## src/rtl/pipe_stage_pkg.sv

```systemverilog
// Shared types and defaults for the elastic pipeline-stage register.
// Latency: n/a (declarations only).
// Backpressure: n/a.
package pipe_stage_pkg;

    // Occupancy state of the 2-entry stage. The encoding doubles as the occupancy count.
    typedef enum logic [1:0] {
        EMPTY = 2'd0,
        ONE   = 2'd1,
        TWO   = 2'd2
    } stage_state_t;

    // Default width of the optional statistics counters.
    localparam int PIPE_CNT_W_DEF = 16;

endpackage : pipe_stage_pkg

```

## src/rtl/pipe_sat_cnt.sv

```systemverilog
// Saturating up-counter with synchronous clear, used for stage statistics.
// Latency: count updates one cycle after inc/clear are sampled.
// Backpressure: none; inc is ignored once the count reaches all-ones.
//
// Ports:
//   CLK, nRST : clock (rising edge) and asynchronous active-low reset
//   i_inc     : add one this cycle (held at all-ones once saturated)
//   i_clear   : synchronous return to zero, wins over i_inc
//   o_cnt     : current count
module pipe_sat_cnt #(
    parameter int W = 16
) (
    input  logic         CLK,
    input  logic         nRST,
    input  logic         i_inc,
    input  logic         i_clear,
    output logic [W-1:0] o_cnt
);

    logic [W-1:0] r_cnt;

    always_ff @(posedge CLK or negedge nRST) begin
        if (!nRST) begin
            r_cnt <= '0;
        end else if (i_clear) begin
            r_cnt <= '0;
        end else if (i_inc && (r_cnt != {W{1'b1}})) begin
            r_cnt <= r_cnt + 1'b1;
        end
    end

    assign o_cnt = r_cnt;

endmodule : pipe_sat_cnt

```

## src/rtl/pipe_stage_reg.sv

```systemverilog
// Elastic pipeline-stage register: 2-entry skid buffer with valid/ready on both sides and flush.
// Latency: one cycle from in_valid/in_ready to out_valid; one beat per cycle while out_ready is high.
// Backpressure: in_ready is a flop decode (low only when both entries are full), so it does not depend on out_ready.
//
// Ports:
//   CLK, nRST            : clock (rising edge) and asynchronous active-low reset
//   flush                : synchronous squash of all held beats (same-cycle input beat discarded)
//   in_valid/in_ready    : upstream handshake, in_data is the payload
//   out_valid/out_ready  : downstream handshake, out_data is the head entry
//   occ                  : occupancy 0..2
//   stall_cnt, flush_cnt : statistics, present only when PIPE_STAGE_STATS_EN is defined
//
// Optional feature macro: PIPE_STAGE_STATS_EN.
module pipe_stage_reg
    import pipe_stage_pkg::*;
#(
    parameter int                DATA_W    = 64,
    parameter logic [DATA_W-1:0] FLUSH_VAL = '0,
    parameter int                CNT_W     = PIPE_CNT_W_DEF
) (
    input  logic              CLK,
    input  logic              nRST,
    input  logic              flush,
    input  logic              in_valid,
    output logic              in_ready,
    input  logic [DATA_W-1:0] in_data,
    output logic              out_valid,
    input  logic              out_ready,
    output logic [DATA_W-1:0] out_data,
    output logic [1:0]        occ
`ifdef PIPE_STAGE_STATS_EN
    ,
    output logic [CNT_W-1:0]  stall_cnt,
    output logic [CNT_W-1:0]  flush_cnt
`endif
);

    stage_state_t      r_state;
    stage_state_t      w_state_nxt;
    logic [DATA_W-1:0] r_main;
    logic [DATA_W-1:0] r_skid;
    logic [DATA_W-1:0] w_main_nxt;
    logic [DATA_W-1:0] w_skid_nxt;
    logic              w_in_xfer;
    logic              w_out_xfer;

    assign w_in_xfer  = in_valid & in_ready;
    assign w_out_xfer = out_valid & out_ready;

    // State and storage registers.
    always_ff @(posedge CLK or negedge nRST) begin
        if (!nRST) begin
            r_state <= EMPTY;
            r_main  <= FLUSH_VAL;
            r_skid  <= FLUSH_VAL;
        end else begin
            r_state <= w_state_nxt;
            r_main  <= w_main_nxt;
            r_skid  <= w_skid_nxt;
        end
    end

    // Next-state and storage update.
    always_comb begin
        w_state_nxt = r_state;
        w_main_nxt  = r_main;
        w_skid_nxt  = r_skid;

        if (flush) begin
            // Any out_xfer this cycle has already been sampled downstream; the rest is wrong-path.
            w_state_nxt = EMPTY;
            w_main_nxt  = FLUSH_VAL;
            w_skid_nxt  = FLUSH_VAL;
        end else begin
            case (r_state)
                EMPTY: begin
                    if (w_in_xfer) begin
                        w_state_nxt = ONE;
                        w_main_nxt  = in_data;
                    end
                end
                ONE: begin
                    if (w_in_xfer && w_out_xfer) begin
                        w_main_nxt = in_data;
                    end else if (w_in_xfer) begin
                        // Head is stalled: park the new beat behind it.
                        w_state_nxt = TWO;
                        w_skid_nxt  = in_data;
                    end else if (w_out_xfer) begin
                        w_state_nxt = EMPTY;
                    end
                end
                TWO: begin
                    // in_ready is low here, so only the drain can happen.
                    if (w_out_xfer) begin
                        w_state_nxt = ONE;
                        w_main_nxt  = r_skid;
                    end
                end
                default: begin
                    // Unused encoding: recover to a clean empty stage.
                    w_state_nxt = EMPTY;
                    w_main_nxt  = FLUSH_VAL;
                    w_skid_nxt  = FLUSH_VAL;
                end
            endcase
        end
    end

    // Outputs are decodes of flops only.
    assign out_valid = (r_state != EMPTY);
    assign in_ready  = (r_state != TWO);
    assign out_data  = r_main;

    always_comb begin
        occ = 2'd0;
        case (r_state)
            EMPTY:   occ = 2'd0;
            ONE:     occ = 2'd1;
            TWO:     occ = 2'd2;
            default: occ = 2'd0;
        endcase
    end

`ifdef PIPE_STAGE_STATS_EN
    logic w_stall_inc;
    logic w_flush_inc;

    assign w_stall_inc = out_valid & ~out_ready;
    // Only count flushes that actually discard held beats.
    assign w_flush_inc = flush & (r_state != EMPTY);

    pipe_sat_cnt #(
        .W (CNT_W)
    ) u_stall_cnt (
        .CLK     (CLK),
        .nRST    (nRST),
        .i_inc   (w_stall_inc),
        .i_clear (1'b0),
        .o_cnt   (stall_cnt)
    );

    pipe_sat_cnt #(
        .W (CNT_W)
    ) u_flush_cnt (
        .CLK     (CLK),
        .nRST    (nRST),
        .i_inc   (w_flush_inc),
        .i_clear (1'b0),
        .o_cnt   (flush_cnt)
    );
`endif

endmodule : pipe_stage_reg

```

## config.mk

```make
export PLATFORM = ihp-sg13g2
export DESIGN_NAME = pipe_stage_reg
export DESIGN_NICKNAME = d
export VERILOG_FILES = /design/src/rtl/pipe_stage_pkg.sv /design/src/rtl/pipe_sat_cnt.sv /design/src/rtl/pipe_stage_reg.sv
export SDC_FILE = /design/constraint.sdc
export NUM_CORES = 1
export LEC_CHECK = 0
export ABC_AREA = 1
export BUFFER_PORTS_ARGS = -buffer_cell sg13g2_buf_2
export CAP_MARGIN = 20
export CORE_ASPECT_RATIO = 1.4
export CORE_UTILIZATION = 50
export CTS_CLUSTER_SIZE = 4
export DETAILED_ROUTE_END_ITERATION = 6
export PLACE_DENSITY = 0.81
export SLEW_MARGIN = 10
export SYNTH_ARGS = -nofsm -noshare
export SYNTH_HDL_FRONTEND = slang
export SYNTH_SLANG_ARGS = --single-unit
```

## constraint.sdc

```tcl
create_clock -name CLK -period 2.5 [get_ports CLK]
set_clock_uncertainty 0.15 [all_clocks]
set_input_delay 0.125 -clock CLK [delete_from_list [all_inputs] [get_ports CLK]]
set_output_delay 0.125 -clock CLK [all_outputs]
set_load 0.02 [all_outputs]
```

==> reports/qor.csv <==
metric,value,unit
final hold violation count,0,
Initial Util,0.507,
Filler cells,1042,
Die Width,163,um
biggest fanout along the worst timing path,8,
largest net degree at the start of global routing,17,
post-route minimum period,1860,ps
synthesized cell area,11500,um^2
warnings from Yosys,1,
Core Rows,47,
Initial DRT Pass Iterations,5,
post-DP HPWL,17.5,mm
fmax,538,MHz
most frequent cells in the layout,"nand2_1 (150), buf_2 (139), dfrbpq_1 (130)",
Setup TNS,0,ps
DRC,0,
Pint,0.00555,W
total track usage,0.0958,
switching power,0.00151,W
layout cell share with drive strength beyond 1,0.249,
"Reg clk slew, reported paths",20,ps
WL/cell,25.1,um
fin. max-slew vios,0,
Tap Count,0,
Clock power frac,0.375,
maximum VDD drop,16.8,mV
clk sinks,130,
Crit. Startpoint,r_state[1],
Hold Crit Class,in2reg,
failing checks,max-fanout violations,
final setup fails,0,
max-fanout violation count,1,
vias in the first global route,5835,
Synth Register Bits,130,
first-pass GRT wire length,38.5,mm
Slew headroom,0.839,
Critical Path AT,1930,ps
Bufs on Longest Clock Path,3,
status,finished with violations,
Min-Delay Startpoint,out_ready,
Worst EP required,2570,ps
max cap viols,0,
Final Power,0.00706,W
Core Area,22700,um^2
Post-CTS Setup Inserts,0,
clock latency on the worst-skew pair,360,ps
# IOs,137,
Iter 0 DRT Violations,331,
initial antenna violation count,0,
Post-Route WL,24.5,mm
synthesized area per cell,17.1,um^2
Post-Syn Nets,740,
CP startpoint kind,flop,
Leakage Power,592,nW
Synth cell types,21,
unrepaired setup endpoints after global routing,false,
clock buffer count from CTS,49,
"most common cell after layout, fill and taps aside",nand2_1,
DR vias,5823,
sequential area share after synthesis,0.554,
final period utilization,0.743,
post-detailed-route count of antenna-violating nets,0,
CP Class,reg2reg,
die height,214,um
post-CTS resize count,0,
Synth Instances,671,
Switching Share,0.213,
Root Driver,buf_8,
crit path capture type,flop,
Die ar.,35000,um^2
pwr dens,460,nW/um^2
Syn-to-layout area delta,33.4,%
RD Place Congestion,0.530,
Seq pwr share,0.478,
number of port buffers,136,
Gate power share,0.146,
grt ovf,0,
n_diodes,0,
vias per cell,5.97,
CTS tree,built,
Worst Tran Pin Value,403,ps
Nets,1045,
Worst R2R Start,r_state[1],
H-tree depth,5,
==> cells by family after synthesis <==
logic type | after synthesis | synth area share
buffers and inverters | 64 | 0.0762
flip-flops | 130 | 0.554
AND/OR/NAND/NOR | 283 | 0.207
AO/OA/AOI/OAI | 194 | 0.163
==> final timing paths <==
check                          endpoint  slack, ps  depth (start not counted)
max                          r_skid[54]        640                         10
min                          r_state[0]         70                          6
max reg2reg                  r_skid[54]        640                         10
min reg2reg                out_data[40]        130                          2
max in group asynchronous  out_data[31]       1230                          5
min in group asynchronous    r_skid[60]        240                          2
==> metal layers <==
metal   track usage  part of all wire  up-vias  wire (um)
Metal5            0           0.00012        -          3
Metal4      0.00261             0.043        2       1060
Metal3        0.137              0.41      197      10000
Metal2        0.257              0.55     2635      13400
Metal1            -                 -     2989          -
==> worst max-delay path, stage by stage (launching register included) <==
cell	delay, ps
dfrbpq_1	210
inv_2	110
nand2_2	80
nor2_2	150
nand3_1	200
nand2_2	150
buf_2	160
buf_1	170
buf_1	220
nand2_2	70
o21ai_1	50
==> power groups by stage <==
stage               combinational [W]  sequential, W  clock, W
detailed placement           0.000944        0.00340         0
global route                  0.00113        0.00340   0.00278
CTS                           0.00103        0.00338   0.00266
finish                        0.00103        0.00338   0.00265
floorplan                    0.000618        0.00347         0
global placement             0.000924        0.00339         0
==> area by class of cell <==
| type | count | area, um^2 | area share |
|---|---|---|---|
| sequential | 130 | 6370 | 0.415 |
| multi-input combinational | 477 | 4260 | 0.278 |
| timing repair buffer | 310 | 3160 | 0.206 |
| clock buffer | 49 | 1500 | 0.0980 |
| inverter | 8 | 45.4 | 0.00296 |
| clock inverter | 2 | 10.9 | 0.000709 |
==> sequential cells by signal, summed over array words and instances (netlist names) <==
| name | count |
|---|---|
| out_data | 64 |
| r_skid | 64 |
| r_state | 2 |
==> per-stage QoR <==
step / instance area [um^2] / util / setup WS (ps) / cells / hold WS (ps)
3_3_place_gp: 12700 / 0.558 / 817 / 853 / 125
4_1_cts: 15300 / 0.676 / 661 / 976 / 44.4
2_1_floorplan: 11500 / - / 1330 / 671 / 72.0
5_1_grt: 15300 / 0.676 / 513 / 976 / 68.4
3_5_place_dp: 12700 / 0.558 / 685 / 853 / 130
6_report: 15300 / 0.676 / 643 / 976 / 73.2
==> synthesized netlist by cell type <==
library cell / instances / area, um^2
inv_1: 7 / 38.1
and2_1: 1 / 9.07
dfrbpq_1: 130 / 6370
nor2_1: 6 / 43.5
a22oi_1: 64 / 694
nor3_1: 1 / 9.07
buf_2: 20 / 181
o21ai_1: 129 / 1170
nor2_2: 2 / 21.8
nand2_1: 150 / 1090
buf_16: 7 / 318
buf_4: 1 / 14.5
nand4_1: 1 / 10.9
a21oi_1: 1 / 9.07
nand2_2: 52 / 566
buf_8: 7 / 165
nor2b_1: 1 / 9.07
nand2b_1: 64 / 581
inv_2: 1 / 7.26
buf_1: 21 / 152
nand3_1: 5 / 45.4
==> repair_timing <==
action	4_1_cts	5_1_grt
endpoints found under the setup margin	0	0
hold buffers	72	0
hold endpoints to repair	134	0
Note: power is estimated with default switching activity, not from simulation.
